`config.mk`:
```
export PLATFORM = asap7
export DESIGN_NAME = prbs_gen
export DESIGN_NICKNAME = d
export VERILOG_FILES = /design/src/rtl/prbs_pkg.sv /design/src/rtl/prbs_gen_lfsr_core.sv /design/src/rtl/prbs_gen.sv
export SDC_FILE = /design/constraint.sdc
export NUM_CORES = 1
export LEC_CHECK = 0
export ABC_AREA = 1
export CORE_ASPECT_RATIO = 1.2
export CORE_UTILIZATION = 25
export CORNER = BC
export DETAILED_ROUTE_END_ITERATION = 7
export DONT_BUFFER_PORTS = 1
export SYNTH_ARGS = -nofsm -noshare
export SYNTH_HDL_FRONTEND = slang
export SYNTH_SLANG_ARGS = --single-unit
```
`constraint.sdc`:
```
# times in ps, capacitances in fF
create_clock -name clk -period 640 [get_ports clk]
set_input_delay 160 -clock clk [delete_from_list [all_inputs] [get_ports clk]]
set_output_delay 160 -clock clk [all_outputs]
set_load 3 [all_outputs]
```
`src/rtl/prbs_pkg.sv`:
```
// prbs_pkg - shared definitions for the PRBS test-data source and the
// receive-side checker built on the same LFSR core.
//   mode_e  : pattern select encodings driven on prbs_gen.mode
//   state_e : sequencer states (IDLE, RUN, DRAIN)
//   TAPS_*  : feedback masks for the standard ITU PRBS polynomials
package prbs_pkg;

    typedef enum logic [1:0] {
        MODE_PRBS = 2'd0,
        MODE_ZERO = 2'd1,
        MODE_ALT  = 2'd2,
        MODE_PAT  = 2'd3
    } mode_e;

    typedef enum logic [1:0] {
        IDLE  = 2'd0,
        RUN   = 2'd1,
        DRAIN = 2'd2
    } state_e;

    // Bit i set means lfsr[i] feeds the XOR; e.g. x^7 + x^6 + 1 -> bits 6 and 5.
    localparam logic [6:0]  TAPS_PRBS7  = 7'h60;
    localparam logic [8:0]  TAPS_PRBS9  = 9'h110;
    localparam logic [14:0] TAPS_PRBS15 = 15'h6000;
    localparam logic [22:0] TAPS_PRBS23 = 23'h420000;

endpackage

```
`src/rtl/prbs_gen_lfsr_core.sv`:
```
// lfsr_core - Fibonacci LFSR stepper with seed load and zero-seed guard.
// The output bit of a step is state[WIDTH-1]; the register then shifts left
// and the XOR of the tapped bits enters at bit 0.
// Ports:
//   clk, rst  : clock, asynchronous active-high reset (state <= SEED)
//   load      : load load_val (an all-zero load_val loads SEED instead)
//   load_val  : seed value
//   step      : advance one position (load has priority)
//   state     : current LFSR contents, never zero
module lfsr_core
    import prbs_pkg::*;
#(
    parameter int unsigned      WIDTH = 7,
    parameter logic [WIDTH-1:0] TAPS  = TAPS_PRBS7,
    parameter logic [WIDTH-1:0] SEED  = WIDTH'(1)
) (
    input  logic             clk,
    input  logic             rst,
    input  logic             load,
    input  logic [WIDTH-1:0] load_val,
    input  logic             step,
    output logic [WIDTH-1:0] state
);

    logic feedback;

    assign feedback = ^(state & TAPS);

    always_ff @(posedge clk or posedge rst) begin
        if (rst) begin
            state <= SEED;
        end else if (load) begin
            // The all-zero state is a fixed point of the XOR feedback, so it
            // must never be loaded.
            state <= (load_val == '0) ? SEED : load_val;
        end else if (step) begin
            state <= {state[WIDTH-2:0], feedback};
        end
    end

endmodule

```
`src/rtl/prbs_gen.sv`:
```
// prbs_gen - parametrised serial test-data source for the HDB3 transmit path.
// Emits one bit per accepted beat (data_valid && data_ready): a PRBS, all
// zeros, alternating 1010..., or a fixed pattern sent MSB first.
// Optional build macro: PRBS_ERR_INJ_EN adds err_inject, a one-shot request
// to invert the next produced bit.
// Ports:
//   clk, rst    : clock, asynchronous active-high reset
//   en          : run request
//   mode        : 0 PRBS, 1 zeros, 2 alternating, 3 pattern (latched at start)
//   seed_load   : load seed into the LFSR (IDLE only, wins over en)
//   seed        : seed value (zero maps to SEED)
//   pattern     : fixed pattern for mode 3, emitted MSB first
//   data_ready  : downstream accepts the current bit
//   err_inject  : (PRBS_ERR_INJ_EN only) arm a one-bit inversion
//   data_out    : current bit
//   data_valid  : data_out is valid
//   period_mark : first bit of each PRBS period (mode 0 only)
module prbs_gen
    import prbs_pkg::*;
#(
    parameter int unsigned      WIDTH   = 7,
    parameter logic [WIDTH-1:0] TAPS    = TAPS_PRBS7,
    parameter logic [WIDTH-1:0] SEED    = WIDTH'(1),
    parameter int unsigned      PAT_LEN = 16
) (
    input  logic               clk,
    input  logic               rst,
    input  logic               en,
    input  logic [1:0]         mode,
    input  logic               seed_load,
    input  logic [WIDTH-1:0]   seed,
    input  logic [PAT_LEN-1:0] pattern,
    input  logic               data_ready,
`ifdef PRBS_ERR_INJ_EN
    input  logic               err_inject,
`endif
    output logic               data_out,
    output logic               data_valid,
    output logic               period_mark
);

    localparam int unsigned      IDX_W    = (PAT_LEN > 1) ? $clog2(PAT_LEN) : 1;
    localparam logic [IDX_W-1:0] PAT_LAST = IDX_W'(PAT_LEN - 1);
    // The bit counter runs 0 .. 2^WIDTH-2, one value per bit of a PRBS period.
    localparam logic [WIDTH-1:0] CNT_LAST = {{(WIDTH-1){1'b1}}, 1'b0};

    state_e           state;
    mode_e            mode_q;
    logic [WIDTH-1:0] bit_cnt;
    logic [IDX_W-1:0] pat_idx;   // index of the next pattern bit to emit
    logic             alt_bit;   // next alternating bit to emit

    logic             lfsr_msb;
    logic [WIDTH-2:0] lfsr_low_unused;

    logic             accept;
    logic             start;
    logic             advance;
    logic             to_idle;
    logic             produce;
    logic             flip;
    mode_e            mode_sel;
    logic [IDX_W-1:0] idx_cur;
    logic [IDX_W-1:0] idx_nxt;
    logic [WIDTH-1:0] cnt_nxt;
    logic             alt_cur;
    logic             next_bit;

    assign accept  = data_valid & data_ready;
    // Start fills the empty output register; seed_load defers it one cycle.
    assign start   = (state == IDLE) & en & ~seed_load;
    assign advance = (state == RUN) & accept & en;
    assign to_idle = accept & (((state == RUN) & ~en) | (state == DRAIN));
    assign produce = start | advance;

    // On the start cycle the live mode input and fresh counters apply, since
    // the latched copies only update at that same edge.
    assign mode_sel = start ? mode_e'(mode) : mode_q;
    assign idx_cur  = start ? '0 : pat_idx;
    assign idx_nxt  = (idx_cur == PAT_LAST) ? '0 : idx_cur + 1'b1;
    assign cnt_nxt  = start ? '0 : ((bit_cnt == CNT_LAST) ? '0 : bit_cnt + 1'b1);
    assign alt_cur  = start | alt_bit;

    // The LFSR always sits one step ahead of data_out: its MSB is the next
    // PRBS bit to be produced.
    lfsr_core #(
        .WIDTH (WIDTH),
        .TAPS  (TAPS),
        .SEED  (SEED)
    ) u_lfsr (
        .clk      (clk),
        .rst      (rst),
        .load     ((state == IDLE) & seed_load),
        .load_val (seed),
        .step     (produce & (mode_sel == MODE_PRBS)),
        .state    ({lfsr_msb, lfsr_low_unused})
    );

    always_comb begin
        // NOTE: assigning a default before the case keeps this block purely
        // combinational; a path that leaves next_bit unassigned would infer a latch.
        next_bit = 1'b0;
        case (mode_sel)
            MODE_PRBS: next_bit = lfsr_msb;
            MODE_ZERO: next_bit = 1'b0;
            MODE_ALT:  next_bit = alt_cur;
            MODE_PAT:  next_bit = pattern[PAT_LAST - idx_cur];
            default:   next_bit = 1'b0;
        endcase
    end

`ifdef PRBS_ERR_INJ_EN
    logic err_armed;

    // One-shot: armed by a pulse, consumed by the next produced bit. Pulses
    // while armed are absorbed; returning to IDLE disarms.
    always_ff @(posedge clk or posedge rst) begin
        if (rst) begin
            err_armed <= 1'b0;
        end else if (to_idle) begin
            err_armed <= 1'b0;
        end else if (produce && err_armed) begin
            err_armed <= 1'b0;
        end else if (err_inject) begin
            err_armed <= 1'b1;
        end
    end

    assign flip = err_armed;
`else
    assign flip = 1'b0;
`endif

    // NOTE: every register here uses non-blocking assignment so all state
    // updates from the same edge see the pre-edge values.
    always_ff @(posedge clk or posedge rst) begin
        if (rst) begin
            state       <= IDLE;
            mode_q      <= MODE_PRBS;
            data_out    <= 1'b0;
            data_valid  <= 1'b0;
            period_mark <= 1'b0;
            bit_cnt     <= '0;
            pat_idx     <= '0;
            alt_bit     <= 1'b0;
        end else begin
            case (state)
                IDLE: begin
                    if (start) state <= RUN;
                end
                RUN: begin
                    if (to_idle)  state <= IDLE;
                    else if (!en) state <= DRAIN;
                end
                DRAIN: begin
                    // en is ignored here; the pending beat must drain first.
                    if (accept) state <= IDLE;
                end
                default: state <= IDLE;
            endcase

            if (start) mode_q <= mode_e'(mode);

            if (produce) begin
                data_out    <= next_bit ^ flip;
                data_valid  <= 1'b1;
                period_mark <= (mode_sel == MODE_PRBS) && (cnt_nxt == '0);
                if (mode_sel == MODE_PRBS) bit_cnt <= cnt_nxt;
                pat_idx     <= idx_nxt;
                alt_bit     <= ~alt_cur;
            end else if (to_idle) begin
                data_valid  <= 1'b0;
                period_mark <= 1'b0;
            end
        end
    end

endmodule

```
==> results of run 1 <==
-- power by group --
| group | total, mW | switching (mW) | internal [mW] | leakage (nW) |
|---|---|---|---|---|
| combinational | 0.155 | 0.0913 | 0.0638 | 11.9 |
| clock | 0.0320 | 0.0198 | 0.0122 | 0.277 |
| sequential | 0.104 | 0.0188 | 0.0848 | 2.89 |
-- final timing paths --
path | startpoint | to | slack [ps] | depth (start not counted)
min reg2reg | alt_bit | alt_bit | 38 | 1
min | alt_bit | alt_bit | 38 | 1
min in group asynchronous | rst | u_lfsr.state[1] | 144 | 1
max | en | u_lfsr.state[2] | 331 | 10
max in group asynchronous | rst | u_lfsr.state[0] | 442 | 1
max reg2reg | state[1] | u_lfsr.state[2] | 385 | 9
-- placed cells by master (no fill, tap or decap), types with 2 or more instances in the layout --
cell	instances
DFFASRHQNx1	26
NOR2x1	19
BUFx4	3
INVx1	29
AOI22x1	5
XOR2x2	6
NAND2x1	25
AOI21x1	12
AND3x1	8
NAND2x2	8
AO21x2	3
OAI21x1	15
NOR2x2	4
OR2x2	3
AND2x2	9
OA211x2	2
AO21x1	9
OA21x2	4
TIEHIx1	26
INVx4	2
-- area by class of cell --
cell class	instances	area [um2]	area share
Clock buffer	3	0.306	0.0101
Tap cell	82	2.39	0.0792
Inverter	32	1.50	0.0498
Clock inverter	1	0.0729	0.00242
Multi-Input combinational cell	139	14.9	0.494
Sequential cell	26	9.86	0.327
Tie cell	26	1.14	0.0377
-- routing by layer --
layer / routed length (um) / GRT usage
M7: 0 / 0
M3: 229 / 0.0742
M5: 18 / 0.0132
M2: 185 / 0.0885
M4: 41 / 0.0147
M6: 0 / 0
-- kinds of logic after synthesis --
logic type | after synthesis | share of synthesized area
DFF | 26 | 0.371
AOI/OAI and AO/OA | 51 | 0.218
and+or+nand+nor | 82 | 0.308
other | 1 | 0.00165
buffers and inverters | 34 | 0.0648
xor gates and xnor gates | 6 | 0.0363
-- sequential cells by signal, summed over array words and instances (netlist names), 2 cells and up --
name          flops
bit_cnt           7
u_lfsr.state      7
pat_idx           4
mode_q            2
state             2
-- metrics by stage --
step           instance area (um2)   util  std cells  power, mW  worst slack (ps)
2_1_floorplan                 27.6      -        225      0.249               317
3_3_place_gp                  29.8  0.288        305      0.261               292
3_5_place_dp                  29.8  0.288        305      0.262               289
4_1_cts                       30.2  0.292        309      0.293               332
5_1_grt                       30.2  0.292        309      0.303               326
6_report                      30.2  0.292        309      0.291               331
==> results.sh, run 1 <==
export IMPL_start_util=0.257
export IMPL_outcome="completed"
export IMPL_cts_root_buf="BUFx4"
export IMPL_synth_seq_cells=26
export IMPL_cp_arrival_ps=338
export IMPL_syn_area_per_cell_um2=0.133
export IMPL_post_drt_via_cell_ratio=5.28
export IMPL_hold_violations=0
export IMPL_relSlewSlack=0.497
export IMPL_cp_common_cell="NAND2x2"
export IMPL_period_share=0.484
export IMPL_critPathBufInv=3
export IMPL_cts_tree="built"
export IMPL_grt_pass1_vias=1551
export IMPL_crit_family="simple AND/OR/NAND/NOR gates"
export IMPL_max_freq_mhz=3230
export IMPL_p_leak_nw=15.1
export IMPL_netlist_instances=200
export IMPL_grt_pass1_wl_um=761
export IMPL_grt_remaining_overflow=0
export IMPL_skew_ps=2.48
export IMPL_synth_area_leaders="DFFASRHQNx1, NAND2x1, OAI21x1"
export IMPL_clock_sinks=26
export IMPL_rows=41
export IMPL_clk_pin_slew_ps=21
export IMPL_rsz0062_at_grt="no"
export IMPL_synthTopCellsByCount="INVx1, DFFASRHQNx1, NAND2x1, NOR2x1, OAI21x1"
export IMPL_hold_worst_slack_ps=38.3
export IMPL_yosysTopAreaCell="DFFASRHQNx1"
export IMPL_ys_seq_area_frac=0.371
export IMPL_worstSetupStartpointType="input port"
export IMPL_grt_total_usage=0.0389
export IMPL_cts_max_path_buffers=2
export IMPL_fill_cells=491
export IMPL_ctsResizeCount=0
export IMPL_wl_per_cell_um=1.54
export IMPL_netlist_area_leader_share=0.371
export IMPL_yosys_warnings=1
export IMPL_synth_async_reset_ratio=1.00
export IMPL_slowest_stage="AO21x1"
export IMPL_area_delta_synth_final_pct=13.7
export IMPL_maxSlewViolCount=0
export IMPL_totalWireLength_um=476
export IMPL_post_cts_repair_setup_buffers=0
export IMPL_coreArea_um2=103
export IMPL_die_area_um2=152
export IMPL_p_per_area_nw_per_um2=9630
export IMPL_grt_start_max_net_pins=27
export IMPL_maxCapViolations=0
export IMPL_drcViolationCount=0
export IMPL_clk_latency_ps=41
export IMPL_drtIter0Drc=48
export IMPL_cpPeakStageDelay_ps=31
export IMPL_antenna_left=0
export IMPL_synth_most_common_cell="INVx1"
export IMPL_cts_max_level=1
export IMPL_cp_required_ps=668
export IMPL_drive_gt1_frac=0.211
export IMPL_fin_setup_tns_ps=0
export IMPL_end_kind="register"
export IMPL_hold_buffers=0
export IMPL_fp_dieW_um=11.4
export IMPL_fp_dieH_um=13.3
export IMPL_drt_first_pass_iters=2
export IMPL_cp_cell_sequence="INVx4, NOR2x2, NAND2x2, INVx1, AO21x1, NAND2x2, NAND2x2, INVx4, NAND2x1, NAND2x2"
export IMPL_gp_congestion=0.523
export IMPL_crit_type="input port to register"
export IMPL_cts_made_buffers=3
export IMPL_netlist_area_um2=26.5
export IMPL_path_max_fanout=12
export IMPL_ios=33
export IMPL_synth_distinct_cells=29
export IMPL_synth_flop_cell="DFFASRHQNx1"
export IMPL_power_ir_vdd_worst_v=0.00269
export IMPL_io_buffer_count=0
export IMPL_min_path_type="register to register"
export IMPL_worst_slew_pin_slew_ps=161
export IMPL_vias=1631
export IMPL_insertedDiodeCount=0
export IMPL_num_nets_final=258
export IMPL_dp_hpwl_um=391
export IMPL_setup_viol=0
export IMPL_period_needed_ps=309
No activity file was read; power rests on OpenSTA's default activity.
==> run 2: changes to the inputs <==
- clock period: 640 -> 290 ps (I/O delays scaled with it)
==> results.sh, run 2 (synthesized netlist as in run 1, its figures left out) <==
export IMPL_cp_arrival_ps=284
export IMPL_rows=41
export IMPL_maxCapViolations=0
export IMPL_worstHoldPathCells=2
export IMPL_hold_worst_slack_ps=29.7
export IMPL_post_drt_via_cell_ratio=5.43
export IMPL_hold_violations=0
export IMPL_period_share=0.875
export IMPL_io_buffer_count=0
export IMPL_grt_start_max_net_pins=27
export IMPL_worst_slack_ps=36.2
export IMPL_totalWireLength_um=474
export IMPL_p_per_area_nw_per_um2=21200
export IMPL_num_nets_final=259
export IMPL_skew_ps=2.82
export IMPL_fp_dieW_um=11.4
export IMPL_min_to="u_lfsr.state[2]"
export IMPL_crit_type="register to register"
export IMPL_regToRegEndpoint="u_lfsr.state[4]"
export IMPL_grt_remaining_overflow=0
export IMPL_dp_hpwl_um=395
export IMPL_cts_tree="built"
export IMPL_hold_buffers=0
export IMPL_cp_required_ps=320
export IMPL_fin_util=0.293
export IMPL_grt_pass1_wl_um=782
export IMPL_area_delta_synth_final_pct=14.1
export IMPL_antenna_left=0
export IMPL_place_ws_ps=26.9
export IMPL_total_power_uw=641
export IMPL_r2r_cells=9
export IMPL_outcome="completed"
export IMPL_wl_per_cell_um=1.53
export IMPL_final_common_cell="INVx1"
export IMPL_p_leak_nw=15.1
export IMPL_post_cts_repair_setup_buffers=0
export IMPL_ctsResizeCount=0
export IMPL_die_area_um2=152
export IMPL_path_max_fanout=12
export IMPL_cts_root_buf="BUFx4"
export IMPL_vias=1683
export IMPL_min_delay_start="seed[2]"
export IMPL_period_needed_ps=254
export IMPL_reg_top3="bit_cnt x7, u_lfsr.state x7, pat_idx x4"
export IMPL_cts_made_buffers=3
export IMPL_cts_max_path_buffers=2
export IMPL_min_path_type="input port to register"
export IMPL_cts_max_level=1
export IMPL_gp_congestion=0.522
export IMPL_start_util=0.257
export IMPL_grt_total_usage=0.0396
export IMPL_fin_setup_tns_ps=0
export IMPL_worst_slew_pin_slew_ps=72.8
export IMPL_rsz0062_at_grt="no"
export IMPL_end_kind="register"
export IMPL_clk_pin_slew_ps=21
export IMPL_ios=33
export IMPL_coreArea_um2=103
export IMPL_drive_gt1_frac=0.215
export IMPL_relSlewSlack=0.772
export IMPL_maxSlewViolCount=0
export IMPL_insertedDiodeCount=0
export IMPL_grt_pass1_vias=1640
export IMPL_rrSetupSlack_ps=36
export IMPL_fp_dieH_um=13.3
export IMPL_r2r_start="state[1]"
export IMPL_drcViolationCount=0
export IMPL_power_ir_vdd_worst_v=0.00556
export IMPL_drt_first_pass_iters=2
export IMPL_clock_sinks=26
export IMPL_final_cell_mix="INVx1, DFFASRHQNx1, TIEHIx1"
export IMPL_clk_latency_ps=41
export IMPL_max_freq_mhz=3940
export IMPL_worstSetupStartpointType="register"
export IMPL_drtIter0Drc=43
export IMPL_setup_viol=0
-- run 2: cell types whose count changed in the layout (fill, tap and decap cells not counted) --
cell   before  now
BUFx3       0    1
-- run 2: routing by layer --
layer / routed length, um / track usage / vias to the layer above
M7: 0 / 0 / -
M3: 232 / 0.0778 / 73
M5: 16 / 0.0124 / 0
M4: 36 / 0.0153 / 20
M1: - / - / 669
M6: 0 / 0 / 0
M2: 188 / 0.0886 / 921
-- run 2: cell type report --
| type | count | area, um2 |
|---|---|---|
| clock buffers | 3 | 0.306 |
| well taps | 82 | 2.39 |
| repair buffers | 1 | 0.0875 |
| flip-flops and latches | 26 | 9.86 |
| inverters | 32 | 1.50 |
| clock inverters | 1 | 0.0729 |
| multi-input cells | 139 | 14.9 |
| tie cells | 26 | 1.14 |
| fillers | 511 | 73.1 |
-- run 2: how the worst max path moves through the flow --
stage	start	end	slack (ps)	depth (start not counted)
final	state[1]	u_lfsr.state[4]	36	9
after global routing	state[1]	u_lfsr.state[3]	26	9
after CTS	state[1]	u_lfsr.state[3]	37	9
after detailed placement	en	u_lfsr.state[2]	27	10
after global placement	en	u_lfsr.state[4]	29	10
after floorplan	en	u_lfsr.state[5]	55	9
-- run 2: critical path: stages (launching register included) --
cell,delay (ps)
DFFASRHQNx1,55
AND2x6,25
NAND2x2,18
INVx1,24
AO21x1,31
NAND2x2,29
NAND2x2,21
INVx4,12
NAND2x1,11
NAND2x2,10
-- run 2: metrics by stage --
| stage | std cells | area, um2 |
|---|---|---|
| after global routing | 310 | 30.3 |
| after floorplan | 225 | 27.6 |
| after global placement | 306 | 29.9 |
| final | 310 | 30.3 |
| after CTS | 310 | 30.3 |
| after detailed placement | 306 | 29.9 |
-- run 2: report_power, final --
group | internal [mW] | switching, mW | leakage [nW]
logic | 0.141 | 0.202 | 11.9
clock network | 0.0270 | 0.0421 | 0.277
registers | 0.187 | 0.0413 | 2.89
total | 0.355 | 0.285 | 15.1
==> run 3: changes to the inputs <==
- PLACE_DENSITY: default -> 0.49
==> results.sh, run 3 (synthesized netlist as in run 1, its figures left out) <==
export IMPL_dp_hpwl_um=411
export IMPL_cp_arrival_ps=272
export IMPL_grt_start_max_net_pins=27
export IMPL_final_cell_mix="INVx1, DFFASRHQNx1, TIEHIx1"
export IMPL_post_cts_repair_setup_buffers=0
export IMPL_cp_endpoint="bit_cnt[4]"
export IMPL_wl_per_cell_um=1.63
export IMPL_end_kind="register"
export IMPL_period_share=0.830
export IMPL_hold_buffers=0
export IMPL_skew_ps=2.57
export IMPL_grt_remaining_overflow=0
export IMPL_power_ir_vdd_worst_v=0.00466
export IMPL_maxCapViolations=0
export IMPL_period_needed_ps=241
export IMPL_reg_top3="bit_cnt x7, u_lfsr.state x7, pat_idx x4"
export IMPL_r2r_cells=8
export IMPL_crit_type="register to register"
export IMPL_num_nets_final=260
export IMPL_start_util=0.257
export IMPL_cts_max_level=1
export IMPL_cp_required_ps=321
export IMPL_cp_startpoint="state[1]"
export IMPL_insertedDiodeCount=0
export IMPL_drive_gt1_frac=0.218
export IMPL_ctsResizeCount=0
export IMPL_wl_m4_um=41
export IMPL_wl_m3_um=251
export IMPL_fin_setup_tns_ps=0
export IMPL_drt_first_pass_iters=3
export IMPL_p_leak_nw=15.3
export IMPL_rsz0062_at_grt="no"
export IMPL_grt_pass1_wl_um=836
export IMPL_maxSlewViolCount=0
export IMPL_cts_root_buf="BUFx4"
export IMPL_r2r_start="state[1]"
export IMPL_outcome="completed"
export IMPL_p_per_area_nw_per_um2=21200
export IMPL_wl_m2_um=196
export IMPL_clk_latency_ps=41
export IMPL_multiInputGateArea_um2=14.9
export IMPL_path_max_fanout=10
export IMPL_die_area_um2=152
export IMPL_fp_dieW_um=11.4
export IMPL_final_common_cell="INVx1"
export IMPL_regToRegEndpoint="bit_cnt[4]"
export IMPL_min_path_type="input port to register"
export IMPL_clock_sinks=26
export IMPL_cts_tree="built"
export IMPL_max_freq_mhz=4150
export IMPL_area_delta_synth_final_pct=14.4
export IMPL_worstSetupStartpointType="register"
export IMPL_fill_cells=508
export IMPL_vias=1677
export IMPL_grt_pass1_vias=1603
export IMPL_worst_slew_pin_slew_ps=73.4
export IMPL_io_buffer_count=0
export IMPL_fp_dieH_um=13.3
export IMPL_hold_violations=0
export IMPL_clk_pin_slew_ps=22
export IMPL_coreArea_um2=103
export IMPL_cts_max_path_buffers=2
export IMPL_seq_area_um2=9.86
export IMPL_drtIter0Drc=38
export IMPL_cts_made_buffers=3
export IMPL_rows=41
export IMPL_gp_congestion=0.505
export IMPL_antenna_left=0
export IMPL_rrSetupSlack_ps=49
export IMPL_hold_worst_slack_ps=29.1
export IMPL_grt_total_usage=0.0422
export IMPL_setup_viol=0
export IMPL_drcViolationCount=0
export IMPL_totalWireLength_um=507
export IMPL_relSlewSlack=0.770
export IMPL_ios=33
export IMPL_post_drt_via_cell_ratio=5.39
run 3: cell count changes in the layout (fill, tap and decap cells not counted):
cell and delta:
BUFx3 +1
run 3: final cells by class:
cell class,instances,share of cell area
Clock buffer,3,0.0101
Clock inverter,1,0.00240
Inverter,32,0.0495
Multi-Input combinational cell,139,0.491
Sequential cell,26,0.325
Tap cell,82,0.0788
Tie cell,26,0.0375
Timing Repair Buffer,2,0.00576
run 3: critical path, stage by stage, from the launching register on:
cell and delay (ps):
DFFASRHQNx1 56, AND2x6 26, NAND2x2 19, INVx1 24, AO21x1 31, NAND2x2 19
BUFx3 23, AND2x2 16, AO21x2 11
run 3: power breakdown:
group	total, mW	switching [mW]	internal (mW)
sequential	0.228	0.0410	0.187
clock	0.0720	0.0450	0.0270
combinational	0.344	0.202	0.142
run 3: worst min path at each step:
| stage | depth (start not counted) | endpoint | start |
|---|---|---|---|
| after global routing | 2 | u_lfsr.state[4] | seed[4] |
| after CTS | 2 | u_lfsr.state[1] | seed[1] |
| final | 2 | u_lfsr.state[1] | seed[1] |
| after global placement | 1 | alt_bit | alt_bit |
| after floorplan | 1 | alt_bit | alt_bit |
| after detailed placement | 1 | alt_bit | alt_bit |
run 3: stage by stage:
stage	area, um2	utilization	std cells	setup slack [ps]	power [mW]
floorplan	27.6	-	225	54.7	0.550
global placement	30.0	0.290	307	42.9	0.579
detailed placement	30.0	0.290	307	39.9	0.579
CTS	30.4	0.294	311	49.5	0.650
global route	30.4	0.294	311	42.4	0.674
finish	30.4	0.294	311	49.2	0.644
run 3: per-layer routing:
metal / global-route usage / share of wire / up-vias
M1: - / - / 671
M2: 0.0913 / 0.39 / 934
M3: 0.0860 / 0.50 / 56
M4: 0.0171 / 0.081 / 16
M5: 0.0116 / 0.034 / 0
M6: 0 / 0 / 0
M7: 0 / 0 / -
